[src/rtl/ex_stage.sv]
// Execute stage: single-cycle ALU ops plus a WIDTH-cycle shift-add multiplier behind a
// valid/ready handshake. Optional result forwarding is built when EX_STAGE_FWD_EN is defined.
module ex_stage #(
  parameter int unsigned WIDTH = 16
) (
  input  logic             clock,
  input  logic             reset_n,
  input  logic             in_valid,
  output logic             in_ready,
  input  logic [1:0]       RR1,
  input  logic [1:0]       RR2,
  input  logic [WIDTH-1:0] A,
  input  logic [WIDTH-1:0] B,
  input  logic [2:0]       ALUctl,
  input  logic [1:0]       WR_in,
  input  logic             RegWrite_in,
  output logic             out_valid,
  input  logic             out_ready,
  output logic [WIDTH-1:0] Result,
  output logic             Zero,
  output logic [1:0]       WR,
  output logic             RegWrite
);

  localparam logic [1:0] IDLE = 2'd0;
  localparam logic [1:0] MUL  = 2'd1;
  localparam logic [1:0] HOLD = 2'd2;

  localparam logic [2:0] OP_AND = 3'b000;
  localparam logic [2:0] OP_OR  = 3'b001;
  localparam logic [2:0] OP_ADD = 3'b010;
  localparam logic [2:0] OP_MUL = 3'b011;
  localparam logic [2:0] OP_SUB = 3'b110;
  localparam logic [2:0] OP_SLT = 3'b111;

  localparam int unsigned CW = (WIDTH > 1) ? $clog2(WIDTH) : 1;
  localparam logic [CW-1:0] LAST = CW'(WIDTH - 1);

  logic [1:0]       state_q, state_d;
  logic [WIDTH-1:0] result_q, result_d;
  logic [1:0]       wr_q, wr_d;
  logic             rw_q, rw_d;
  logic [WIDTH-1:0] mcand_q, mcand_d;
  logic [WIDTH-1:0] mplier_q, mplier_d;
  logic [WIDTH-1:0] acc_q, acc_d;
  logic [CW-1:0]    cnt_q, cnt_d;

  logic             accept;
  logic             mul_done;
  logic [WIDTH-1:0] a_op, b_op;
  logic [WIDTH-1:0] alu_res;
  logic [WIDTH-1:0] acc_step;

`ifdef EX_STAGE_FWD_EN
  logic             fwd_valid_q;
  logic [1:0]       fwd_idx_q;
  logic [WIDTH-1:0] fwd_val_q;
  logic             complete;
`else
  logic             unused_rr;
  assign unused_rr = ^{RR1, RR2};
`endif

  always_comb begin
    a_op = A;
    b_op = B;
`ifdef EX_STAGE_FWD_EN
    // Index 0 is never recorded, so it can never forward.
    if (fwd_valid_q && (fwd_idx_q == RR1)) a_op = fwd_val_q;
    if (fwd_valid_q && (fwd_idx_q == RR2)) b_op = fwd_val_q;
`endif
  end

  always_comb begin
    alu_res = '0;
    case (ALUctl)
      OP_AND:  alu_res = a_op & b_op;
      OP_OR:   alu_res = a_op | b_op;
      OP_ADD:  alu_res = a_op + b_op;
      OP_SUB:  alu_res = a_op - b_op;
      OP_SLT:  alu_res = {{(WIDTH-1){1'b0}}, ($signed(a_op) < $signed(b_op))};
      default: alu_res = '0;
    endcase
  end

  assign in_ready = (state_q != MUL) && ((state_q != HOLD) || out_ready);
  assign accept   = in_valid && in_ready;
  assign acc_step = acc_q + (mplier_q[0] ? mcand_q : '0);
  assign mul_done = (state_q == MUL) && (cnt_q == LAST);

  always_comb begin
    state_d  = state_q;
    result_d = result_q;
    wr_d     = wr_q;
    rw_d     = rw_q;
    mcand_d  = mcand_q;
    mplier_d = mplier_q;
    acc_d    = acc_q;
    cnt_d    = cnt_q;
    case (state_q)
      MUL: begin
        acc_d    = acc_step;
        mcand_d  = mcand_q << 1;
        mplier_d = mplier_q >> 1;
        cnt_d    = cnt_q + 1'b1;
        if (mul_done) begin
          state_d  = HOLD;
          result_d = acc_step;
        end
      end
      default: begin
        if (accept) begin
          wr_d = WR_in;
          rw_d = RegWrite_in;
          if (ALUctl == OP_MUL) begin
            state_d  = MUL;
            mcand_d  = a_op;
            mplier_d = b_op;
            acc_d    = '0;
            cnt_d    = '0;
          end else begin
            state_d  = HOLD;
            result_d = alu_res;
          end
        end else if ((state_q != HOLD) || out_ready) begin
          // Also pulls the unused encoding back to IDLE.
          state_d = IDLE;
        end
      end
    endcase
  end

  always_ff @(posedge clock or negedge reset_n) begin
    if (!reset_n) begin
      state_q  <= IDLE;
      result_q <= '0;
      wr_q     <= '0;
      rw_q     <= 1'b0;
      mcand_q  <= '0;
      mplier_q <= '0;
      acc_q    <= '0;
      cnt_q    <= '0;
    end else begin
      state_q  <= state_d;
      result_q <= result_d;
      wr_q     <= wr_d;
      rw_q     <= rw_d;
      mcand_q  <= mcand_d;
      mplier_q <= mplier_d;
      acc_q    <= acc_d;
      cnt_q    <= cnt_d;
    end
  end

`ifdef EX_STAGE_FWD_EN
  // A result is complete on the edge it is written into result_q.
  assign complete = mul_done || (accept && (ALUctl != OP_MUL));

  always_ff @(posedge clock or negedge reset_n) begin
    if (!reset_n) begin
      fwd_valid_q <= 1'b0;
      fwd_idx_q   <= '0;
      fwd_val_q   <= '0;
    end else if (complete && rw_d && (wr_d != 2'd0)) begin
      fwd_valid_q <= 1'b1;
      fwd_idx_q   <= wr_d;
      fwd_val_q   <= result_d;
    end
  end
`endif

  assign out_valid = (state_q == HOLD);
  assign Result    = result_q;
  assign Zero      = (result_q == '0);
  assign WR        = wr_q;
  assign RegWrite  = out_valid && rw_q;

endmodule
[config.mk]
export PLATFORM = asap7
export DESIGN_NAME = ex_stage
export DESIGN_NICKNAME = d
export VERILOG_FILES = /design/src/rtl/ex_stage.sv
export SDC_FILE = /design/constraint.sdc
export NUM_CORES = 1
export LEC_CHECK = 0
export BUFFER_PORTS_ARGS = -buffer_cell BUFx2_ASAP7_75t_R
export CAP_MARGIN = 20
export CORE_MARGIN = 1
export CORE_UTILIZATION = 35
export CORNER = BC
export DETAILED_ROUTE_END_ITERATION = 10
export MAX_ROUTING_LAYER = M5
export PLACE_DENSITY_LB_ADDON = 0.12
export RECOVER_POWER = 100
export SYNTH_ARGS = -nofsm -noshare
export SYNTH_HDL_FRONTEND = slang
export SYNTH_SLANG_ARGS = --single-unit
[constraint.sdc]
# times in ps, capacitances in fF
create_clock -name clock -period 471 [get_ports clock]
set_input_delay 141.3 -clock clock [delete_from_list [all_inputs] [get_ports clock]]
set_output_delay 141.3 -clock clock [all_outputs]
set_load 2 [all_outputs]
Word-level counts from Yosys, hierarchy flattened
Index checks and enable logic that the tools add are counted.
{ "word_totals": {"register_bits": 73, "in_bits": 46, "out_inout_bits": 22, "word_cells": 65} }
{ "classes": {"add_sub_neg": 4, "n_lt_le_gt_ge": 1, "eq_ne": 12, "mux": 23, "n_bitwise": 3, "reduce_logical": 14} }
{ "ops": {"columns": ["op", "count"], "rows": [
  ["16-bit two-way mux", 14],
  ["16-bit one-hot mux with 5 select lines", 1],
  ["16-bit adder", 2],
  ["16-bit bitwise AND", 1],
  ["16-bit zero test", 1],
  ["16-bit < comparator", 1],
  ["16-bit bitwise OR", 1],
  ["16-bit subtractor", 1],
  ["4-bit two-way mux", 3],
  ["2-bit two-way mux", 5],
  ["3-bit by 2-bit equality test with 1-bit output (second input constant)", 2],
  ["3-bit equality test (second input constant)", 2],
  ["2-bit != test (second input constant)", 3],
  ["2-bit AND reduction", 3],
  ["4-bit by 1-bit adder with 4-bit output (second input constant)", 1],
  ["4-bit equality test (second input constant)", 1],
  ["1-bit logical AND", 4],
  ["2-bit nonzero test", 2],
  ["3-bit by 1-bit equality test with 1-bit output (second input constant)", 1],
  ["3-bit zero test", 1],
  ["3-bit AND reduction", 1],
  ["3-bit nonzero test", 1],
  ["2-bit by 1-bit equality test with 1-bit output (second input constant)", 1],
  ["2-bit equality test (second input constant)", 1],
  ["other kinds (3)", 3]
]} }

Depth between registers and ports, before layout
Gate-level depths: netlist (run 1).
{ "logic_depth": {"word_depth": 6, "depth_mapped": 16, "mapped_depth_nobuf": 15} }

Worst setup path after synthesis (run 1)
OpenSTA, ideal clock, no wires.
{ "synth_timing": {"path_type": "input port to flip-flop", "from": "input port B[2]", "to": "register result_q[15] (netlist: Result[15])", "t_arrival_ps": 438.1, "required_ps": 465.7, "slack_ps": 27.6, "path_stages": 15, "cell_sequence": "BUFx2 INVx1 NAND2x1 OA211x2 OR3x1 AOI211x1 AOI221x1 AO21x1 MAJx2 MAJx2 FAx1 AO32x1 AO21x1 AO21x1 OA22x2"} }
{ "synth_between": {"elab_chain_cells": 5} }
{ "synth_rtl": {"columns": ["element", "line", "source"], "rows": [
  ["start, declared", "13", "input logic [WIDTH-1:0] B,"],
  ["16-bit subtractor or 16-bit adder (tied branches)", "80, 79", null],
  ["16-bit one-hot mux with 5 select lines *", "76", "case (ALUctl)"],
  ["16-bit two-way mux *", "115", "if (ALUctl == OP_MUL) begin"],
  ["16-bit two-way mux *", "112", "if (accept) begin"],
  ["16-bit two-way mux *", "100", "case (state_q)"],
  ["end signal, assigned", "145", "result_q <= result_d;"],
  ["end, declared", "40", "logic [WIDTH-1:0] result_q, result_d;"]
]} }
Every way passes the cells marked *; elsewhere a longest branch is shown, timed or not. The select of a mux whose other input is x is not followed.
A chain may end at the register's enable or synchronous reset.

Final worst setup path (run 1)
{ "layout_timing": {"from": "input port A[3]", "to": "register result_q[15] (netlist: Result[15])"} }
{ "layout_between": {"elab_chain_cells": 5} }
{ "layout_rtl": {"columns": ["element", "line", "source"], "rows": [
  ["start, declared", "12", "input logic [WIDTH-1:0] A,"],
  ["16-bit subtractor or 16-bit adder (tied branches)", "80, 79", null],
  ["16-bit one-hot mux with 5 select lines *", "76", null],
  ["16-bit two-way mux *", "115", null],
  ["16-bit two-way mux *", "112", null],
  ["16-bit two-way mux *", "100", null]
]} }
Marks and branches as above.

==> results.toml, run 1 <==
[power]
leakage_uw = 0.0625
power_frac_seq_pct = 30.0
power_frac_comb_pct = 60.6
p_int_uw = 986
p_per_area_nw_per_um2 = 15200
ir_drop_uv = 3460
p_switching_uw = 702
swShare_pct = 41.6
clockPowerShare_pct = 9.4

[logic_synthesis]
synth_cells = 801
synth_top_area_share_pct = 27.1
synth_top_area_cell = "DFFASRHQNx1"
synth.yosys.seq_area_share_pct = 27.1
synth_area_leaders = "DFFASRHQNx1 (27%), MAJx2 (6.0%), XNOR2x2 (5.0%)"
async_reset_ff_share_pct = 100
synth_common_cells = "INVx1 (101), DFFASRHQNx1 (73), AO21x1 (58)"
ys_types = 46
synth.cell_area_um2 = 102
ys.flop_type = "DFFASRHQNx1"
yosysMostFrequentCell = "INVx1"
ys_ff_latch = 73
yosys_warnings = 1
syn_area_per_cell_um2 = 0.127

[clocking]
clk_path_buf_depth = 2
clkSinkCount = 73
root_buffer = "BUFx4"
cts_buffers = 9
cts-resized-gates = 0
h-tree-depth = 3
postCtsSetupBuffers = 0
cts_tree = "built"
hold_buffers = 0
clkSlewWorstSetupHoldPaths_ps = 20
worstSkewPairLatency_ps = 49

[timing]
maxSlewHeadroom_pct = 32.4
drv_slew = 0
max_freq_mhz = 2460
holdWs_ps = 42.0
setup_tns_ps = 0
setup_viol = 0
rsz0062_at_grt = "no"
worst_slew_pin_slew_ps = 216
hold_viol = 0
clock_skew_ps = 3.55
finalCriticalPeriod_ps = 406
period_share_pct = 86.2

[worst_setup_path]
r2r_cells = 12
crit_type = "input port to flop"
worstSetupStartpoint = "A[3]"
reg2reg_to = "Result[14]$_DFFE_PN0P_"
crit_path_start_kind = "input port"
cp.required_ps = 515
crit_end = "Result[15]$_DFFE_PN0P_"
arrival_ps = 450
end_kind = "flop"
crit_fanout = 7
r2r_setup_slack_ps = 92
regToRegStartpoint = "mplier_q[0]$_DFFE_PN0P_"

[final_layout]
fin_util_pct = 38.9
area_delta_synth_final_pct = 8.62
design_area_um2 = 111
finalNetCount = 949
instances_no_fill = 1026
n_antenna_cell = 0
drive_gt1_share_pct = 36.6

[routing]
vias_per_cell = 7.72
wl_per_cell_um = 2.55
first_pass_iters = 6
drtIter0Drc = 195
finalWirelength_um = 2610
detail-route-antenna-nets = 0
drc = 0
vias = 7917

[floorplan]
initial_core_util_pct = 35.8
coreArea_um2 = 285
num_io_pins = 68
fp.dieW_um = 19.1
fp.dieH_um = 19.1
design.die.area_um2 = 364
rows = 62

[global_route]
grt_pass1_wl_um = 3970
grt_overflow_total = 0
track_usage_pct = 11.4
grt_max_degree = 55
grt_pass1_vias = 6949

[placed_design]
gp_congestion = 0.640
post_dp_cell_area_um2 = 109
hpwl_um = 1930
placedCellCount = 1011
io_buffers = 63

[run]
maxCapViolCount = 0

[run_status]
status = "complete, no violations"

[worst_hold_path]
hold_path_depth = 1
hp-class = "flop to flop"
==> cells in the final DEF, fill, tap and decap left out, types with 4 or more instances in the layout <==
cell type / netlist / layout
FAx1: 5 / 5
NOR2x1: 37 / 37
XNOR2x1: 4 / 4
BUFx2: 53 / 72
XNOR2x2: 32 / 32
BUFx3: 6 / 13
INVx1: 101 / 101
TIEHIx1: 1 / 73
OR2x2: 21 / 21
XOR2x2: 21 / 21
AND3x1: 34 / 34
OA21x2: 33 / 33
OA22x2: 7 / 7
OAI22x1: 6 / 6
OR5x1: 4 / 4
AO21x1: 58 / 58
AOI21x1: 12 / 12
MAJx2: 47 / 47
DFFASRHQNx1: 73 / 73
AND4x1: 6 / 6
AO32x1: 20 / 20
OR3x1: 31 / 31
NAND2x1: 27 / 27
BUFx4: 0 / 9
OAI21x1: 19 / 19
AOI221x1: 5 / 5
AND2x2: 36 / 36
OR4x1: 10 / 10
AO221x1: 34 / 34
OA211x2: 19 / 19
==> per-stage QoR <==
step | total power (uW) | setup slack [ps]
CTS | 1690 | 67.8
detailed placement | 1530 | 17.4
finish | 1690 | 65.2
global placement | 1530 | 16.2
floorplan | 1430 | 27.6
global route | 1750 | 58.5
==> area by class of cell <==
class | count | area [um^2]
multi-input combinational | 556 | 64.0
tap | 124 | 3.62
inverter | 101 | 4.42
sequential | 73 | 27.7
timing repair buffer | 84 | 6.31
clock buffer | 11 | 1.22
clock inverter | 4 | 0.335
fill | 1510 | 174
tie | 73 | 3.19
==> cells by family (layout without fill, tap and decap cells) <==
group	after synthesis	count (layout)	synth area share [%]
DFF	73	73	27.1
adders and majority gates	52	52	7.05
buffers and inverters	171	200	10.1
other	1	73	0.0429
xor gates and xnor gates	58	58	9.19
and+or+nand+nor	213	213	18.9
AOI/OAI and AO/OA	233	233	27.6
==> critical path, cell delays in order <==
cell      delay (ps)
BUFx2             18
XOR2x2            26
OR3x1             25
OR3x1             25
AOI211x1          19
AOI221x1          20
AO21x1            24
MAJx2             22
MAJx2             21
FAx1              29
AO32x1            26
AO21x1            15
AO21x1            16
OA22x2            19
==> power by group through the flow <==
| stage | logic [uW] | registers, uW | clock network (uW) |
|---|---|---|---|
| finish | 1020 | 507 | 158 |
| global route | 1070 | 517 | 167 |
| CTS | 1020 | 508 | 160 |
| detailed placement | 1020 | 514 | 0 |
| global placement | 1020 | 514 | 0 |
| floorplan | 992 | 434 | 0 |
==> how the worst min path moves through the flow <==
stage | from | to
2_1_floorplan | Result[7]$_DFFE_PN0P_ | Result[7]$_DFFE_PN0P_
3_3_place_gp | Result[12]$_DFFE_PN0P_ | Result[12]$_DFFE_PN0P_
3_5_place_dp | Result[12]$_DFFE_PN0P_ | Result[12]$_DFFE_PN0P_
4_1_cts | Result[12]$_DFFE_PN0P_ | Result[12]$_DFFE_PN0P_
5_1_grt | Result[12]$_DFFE_PN0P_ | Result[12]$_DFFE_PN0P_
6_report | Result[12]$_DFFE_PN0P_ | Result[12]$_DFFE_PN0P_
==> state kept, by name, summed over array words and instances (netlist names) <==
register and flops:
acc_q 16, mcand_q 16, mplier_q 16, Result 16, cnt_q 4, WR 2, rw_q 1, state_q 2
==> per-layer routing <==
metal	part of all wire (%)	up-vias	track usage, %	routed length, um
M7	0	-	-	0
M3	47	374	17.0	1240
M4	6.2	32	1.70	162
M5	1.2	0	1.31	31
M2	45	4600	22.6	1180
M6	0	0	-	0
M1	-	2911	-	-
Power figures use the tool's default switching activity.
==> inputs of run 2 (changes only) <==
Settings changed: ABC_CLOCK_PERIOD_IN_PS set to 471, BUFFER_PORTS_ARGS -buffer_cell BUFx2_ASAP7_75t_R to not set, DONT_BUFFER_PORTS set to 1.
==> run 2 against run 1 <==
Sequential cell count is the same. Hold slack improved by 0.080 ps. Fmax is 1.9% higher. Critical endpoint unchanged. Setup slack better by 7.7 ps. Critical path type unchanged. Clock skew increased by 0.74 ps. Critical path depth stayed put. Total power down 2.0%. Sequential power barely moved. Sequential share of layout area up 1.3 points. Count of clock-buffer cells in the layout unchanged. Final area down 5.0%.
==> results.toml, run 2 (synthesized netlist as in run 1, its figures left out) <==
[run_status]
status = "complete, no violations"

[clocking]
cts_tree = "built"
hold_buffers = 0
cts-resized-gates = 0
worstSkewPairLatency_ps = 50
postCtsSetupBuffers = 0
cts_buffers = 9
h-tree-depth = 3
clkSlewWorstSetupHoldPaths_ps = 19
clkSinkCount = 73
root_buffer = "BUFx4"
clk_path_buf_depth = 2

[global_route]
grt_pass1_vias = 6829
track_usage_pct = 11.3
grt_max_degree = 74
grt_overflow_total = 0
grt_pass1_wl_um = 3890

[power]
clockPowerShare_pct = 10.2
ir_drop_uv = 3430
power_frac_comb_pct = 59.0
leakage_uw = 0.0590
p_switching_uw = 688
p_int_uw = 966
p_per_area_nw_per_um2 = 15700
power_frac_seq_pct = 30.9
swShare_pct = 41.6

[floorplan]
initial_core_util_pct = 35.8
coreArea_um2 = 285
num_io_pins = 68
fp.dieW_um = 19.1
fp.dieH_um = 19.1
design.die.area_um2 = 364
rows = 62

[routing]
vias = 7598
wl_per_cell_um = 2.77
drtIter0Drc = 232
drc = 0
vias_per_cell = 7.99
detail-route-antenna-nets = 0
finalWirelength_um = 2630
first_pass_iters = 4

[timing]
maxSlewHeadroom_pct = 33.9
hold_viol = 0
clock_skew_ps = 4.30
max_freq_mhz = 2510
period_share_pct = 84.5
drv_slew = 0
worst_slack_ps = 72.9
setup_tns_ps = 0
setup_viol = 0
rsz0062_at_grt = "no"
worst_slew_pin_slew_ps = 211
finalCriticalPeriod_ps = 398

[final_layout]
layout_common_cells = "INVx1 (101), DFFASRHQNx1 (73), TIEHIx1 (73)"
area_delta_synth_final_pct = 3.14
design_area_um2 = 105
instances_no_fill = 951
finalNetCount = 873
layout_commonest_cell = "INVx1"
drive_gt1_share_pct = 30.8
n_antenna_cell = 0

[placed_design]
io_buffers = 0
pre_cts_ws_ps = 25.6
hpwl_um = 1930
post_dp_cell_area_um2 = 104
gp_congestion = 0.621
placedCellCount = 935

[worst_setup_path]
arrival_ps = 441
crit_chain = "INVx1, AND2x2, OR3x1, OR3x1, AOI211x1, AOI221x1, AO21x1, MAJx2, MAJx2, FAx1, AO32x1, AO21x1, AO21x1, OA22x2"
slowest_delay_ps = 29
crit_type = "input port to flop"
crit_path_start_kind = "input port"
cp_slowest_cell = "FAx1"
end_kind = "flop"
cp.required_ps = 514
crit_fanout = 10
crit_top_cell = "AO21x1"

[worst_hold_path]
hp-class = "flop to flop"

[run]
maxCapViolCount = 0
-- run 2: final timing paths --
| path | start | end | slack [ps] | cells past startpoint |
|---|---|---|---|---|
| worst max-delay path | A[2] | Result[15]$_DFFE_PN0P_ | 73 | 14 |
| worst min-delay path | Result[10]$_DFFE_PN0P_ | Result[10]$_DFFE_PN0P_ | 42 | 1 |
| worst max register to register | mplier_q[0]$_DFFE_PN0P_ | Result[8]$_DFFE_PN0P_ | 103 | 13 |
| worst min register to register | Result[10]$_DFFE_PN0P_ | Result[10]$_DFFE_PN0P_ | 42 | 1 |
| max in group asynchronous | reset_n | Result[12]$_DFFE_PN0P_ | 333 | 0 |
| min in group asynchronous | reset_n | mplier_q[9]$_DFFE_PN0P_ | 72 | 0 |
-- run 2: power by group through the flow --
stage / logic, uW / registers, uW / clock network (uW)
after CTS: 973 / 509 / 172
after global placement: 966 / 514 / 0
final: 975 / 510 / 168
after global routing: 1010 / 519 / 178
after detailed placement: 970 / 517 / 0
after floorplan: 992 / 434 / 0
-- run 2: per-stage QoR --
stage	hold WS (ps)	total power, uW	utilization, %
2_1_floorplan	39.3	1430	-
3_3_place_gp	41.7	1480	36.4
3_5_place_dp	42.0	1490	36.4
4_1_cts	42.1	1650	37.0
5_1_grt	43.5	1710	37.0
6_report	42.1	1650	37.0
-- run 2: critical path: cells and delay by family --
family          cells  cell delay [ps]
compound gates      7              146
fa+ha+maj           3               73
buf+inv             1               10
simple gates        3               67
-- run 2: cell type report --
| type | count | area [um^2] |
|---|---|---|
| timing repair buffer | 8 | 0.598 |
| fill | 1427 | 180 |
| clock buffer | 11 | 1.22 |
| tie | 73 | 3.19 |
| inverter | 101 | 4.42 |
| sequential | 73 | 27.7 |
| multi-input combinational | 556 | 64.0 |
| tap | 124 | 3.62 |
| clock inverter | 5 | 0.467 |
-- run 2: per-layer routing --
metal | up-vias | share of wire, % | global-route usage, % | wire (um)
M4 | 37 | 7.0 | 2.26 | 183
M5 | 0 | 2.1 | 1.62 | 55
M2 | 4447 | 43 | 21.1 | 1130
M1 | 2759 | - | - | -
M6 | 0 | 0 | - | 0
M3 | 355 | 48 | 17.1 | 1270
M7 | - | 0 | - | 0
==> inputs of run 3 (changes only) <==
Settings changed: ABC_AREA set to 1, ABC_CLOCK_PERIOD_IN_PS 471 to 380.
Clock period 471 ps to 380 ps, I/O delays scaled along.
==> run 3 against run 2 <==
Sequential share of layout area down 1.1 points. First-iteration DRC count is 44% lower. Combinational power up 69%. Clock skew rose by 0.62 ps. Synthesized cell count rose by 6.4%. Setup slack worse by 38 ps. Final area up 4.3%. Count of clock-buffer cells in the layout stayed put. Area after synthesis is 0.63% higher.
==> results.toml, run 3 <==
[final_layout]
instances_no_fill = 1052
n_antenna_cell = 0
area_delta_synth_final_pct = 6.93
finalNetCount = 972
layout_common_cells = "INVx1 (143), AOI21x1 (97), NOR2x1 (78)"
design_area_um2 = 110
layout_commonest_cell = "INVx1"
drive_gt1_share_pct = 18.4

[worst_setup_path]
r2r_setup_slack_ps = 35
cp.required_ps = 416
crit_path_start_kind = "flop"
crit_type = "flop to flop"
end_kind = "flop"
crit_fanout = 15
arrival_ps = 381

[floorplan]
fp.dieH_um = 19.1
initial_core_util_pct = 35.4
design.die.area_um2 = 366
num_io_pins = 68
fp.dieW_um = 19.1
coreArea_um2 = 290
rows = 63

[power]
p_per_area_nw_per_um2 = 23000
clockPowerShare_pct = 9.1
p_int_uw = 1290
ir_drop_uv = 4580
leakage_uw = 0.0562
power_frac_comb_pct = 65.4
p_switching_uw = 1230
swShare_pct = 48.7
power_frac_seq_pct = 25.5

[clocking]
root_buffer = "BUFx4"
cts-resized-gates = 0
clkSlewWorstSetupHoldPaths_ps = 24
cts_buffers = 9
cts_tree = "built"
clk_path_buf_depth = 2
clkSinkCount = 73
hold_buffers = 0
postCtsSetupBuffers = 0
h-tree-depth = 3
worstSkewPairLatency_ps = 51

[placed_design]
placedCellCount = 1036
hpwl_um = 2040
io_buffers = 0
gp_congestion = 0.620
post_dp_cell_area_um2 = 108

[logic_synthesis]
synth.cell_area_um2 = 103
synth-compound-area-share_pct = 34.1
synth_simple_gate_area_share_pct = 22.8
async_reset_ff_share_pct = 100
synth_area_leaders = "DFFASRHQNx1 (27%), AOI21x1 (11%), OAI21x1 (6.8%)"
yosys_warnings = 1
ys_ff_latch = 73
ys_types = 43
synth_common_cells = "INVx1 (140), AOI21x1 (97), NOR2x1 (78)"
syn_area_per_cell_um2 = 0.120
synth-adder-area-share_pct = 1.63
ys.flop_type = "DFFASRHQNx1"
synth_cells = 852
synth_top_area_share_pct = 27.0
synth_comb_area_leader = "compound AO/OA/AOI/OAI gates"
synth.yosys.seq_area_share_pct = 27.0
yosysMostFrequentCell = "INVx1"
synth-xor-area-share_pct = 4.87
synth_top_area_cell = "DFFASRHQNx1"

[timing]
period_share_pct = 90.9
maxSlewHeadroom_pct = 54.8
setup_tns_ps = 0
hold_viol = 0
setup_viol = 0
drv_slew = 0
finalCriticalPeriod_ps = 345
max_freq_mhz = 2890
worst_slew_pin_slew_ps = 145
holdWs_ps = 38.3
clock_skew_ps = 4.92
rsz0062_at_grt = "no"

[routing]
vias = 7604
vias_per_cell = 7.23
detail-route-antenna-nets = 0
drc = 0
drtIter0Drc = 131
finalWirelength_um = 2580
first_pass_iters = 3
wl_per_cell_um = 2.45

[run]
maxCapViolCount = 0

[global_route]
grt_overflow_total = 0
track_usage_pct = 11.2
grt_max_degree = 74
grt_pass1_vias = 6832
grt_pass1_wl_um = 3870

[worst_hold_path]
hp-class = "flop to flop"

[run_status]
status = "complete, no violations"
## run 3: cell types whose count changed after synthesis, moves of 35 or more
cell / change
AOI21x1: +85
NAND2x1: +45
MAJx2: -42
NOR2x1: +41
OAI21x1: +41
INVx1: +39
BUFx2: -35
## run 3: power groups by stage
stage,Clock (uW),Sequential [uW],Combinational (uW)
2_1_floorplan,0,629,1560
3_3_place_gp,0,654,1670
3_5_place_dp,0,654,1670
4_1_cts,234,645,1670
5_1_grt,242,653,1730
6_report,229,643,1650
## run 3: metal layers
metal	vias up	wire (um)	GRT usage, %
M1	2901	-	-
M6	0	0	-
M2	4351	1150	21.6
M5	0	52	1.38
M4	38	200	3.02
M3	314	1180	16.2
M7	-	0	-
## run 3: kinds of logic (layout without fill, tap and decap cells)
logic type	Yosys count	count (layout)
adders and majority gates	10	10
other	1	73
AOI/OAI and AO/OA	314	314
buffers and inverters	177	179
DFF	73	73
and+or+nand+nor	246	246
xor gates and xnor gates	31	31
## run 3: path summary, 6_finish.rpt
kind / from / to / cells after the start
max: mplier_q[0]$_DFFE_PN0P_ / Result[15]$_DFFE_PN0P_ / 12
min reg2reg: mplier_q[9]$_DFFE_PN0P_ / mplier_q[9]$_DFFE_PN0P_ / 1
min: mplier_q[9]$_DFFE_PN0P_ / mplier_q[9]$_DFFE_PN0P_ / 1
max reg2reg: mplier_q[0]$_DFFE_PN0P_ / Result[15]$_DFFE_PN0P_ / 12
max in group asynchronous: reset_n / mcand_q[12]$_DFFE_PN0P_ / 0
min in group asynchronous: reset_n / WR[1]$_DFFE_PN0P_ / 0
## run 3: cell type report
class | count | area (um^2)
Timing Repair Buffer | 14 | 1.17
Tap cell | 126 | 3.67
Clock buffer | 11 | 1.39
Tie cell | 73 | 3.19
Fill cell | 1566 | 180
Sequential cell | 73 | 27.7
Inverter | 149 | 6.75
Multi-Input combinational cell | 601 | 65.0
Clock inverter | 5 | 0.919
## run 3: worst max-delay path, cell delays in order, from the launching register on
cell and delay (ps):
DFFASRHQNx1 67, BUFx2 45, INVx1 46, AND3x1 34
NOR2x1 20, AND2x2 20, INVx1 11, NOR2x1 10
AOI21x1 19, OAI21x1 15, AOI21x1 14, AOI21x1 12
AOI21x1 10
## run 3: through the flow
stage | setup slack, ps | power [uW] | util, %
floorplan | 37.5 | 2190 | -
global placement | 28.2 | 2320 | 37.2
detailed placement | 26.5 | 2320 | 37.2
CTS | 48.7 | 2550 | 38.0
global route | 20.2 | 2630 | 37.8
finish | 34.6 | 2520 | 37.8
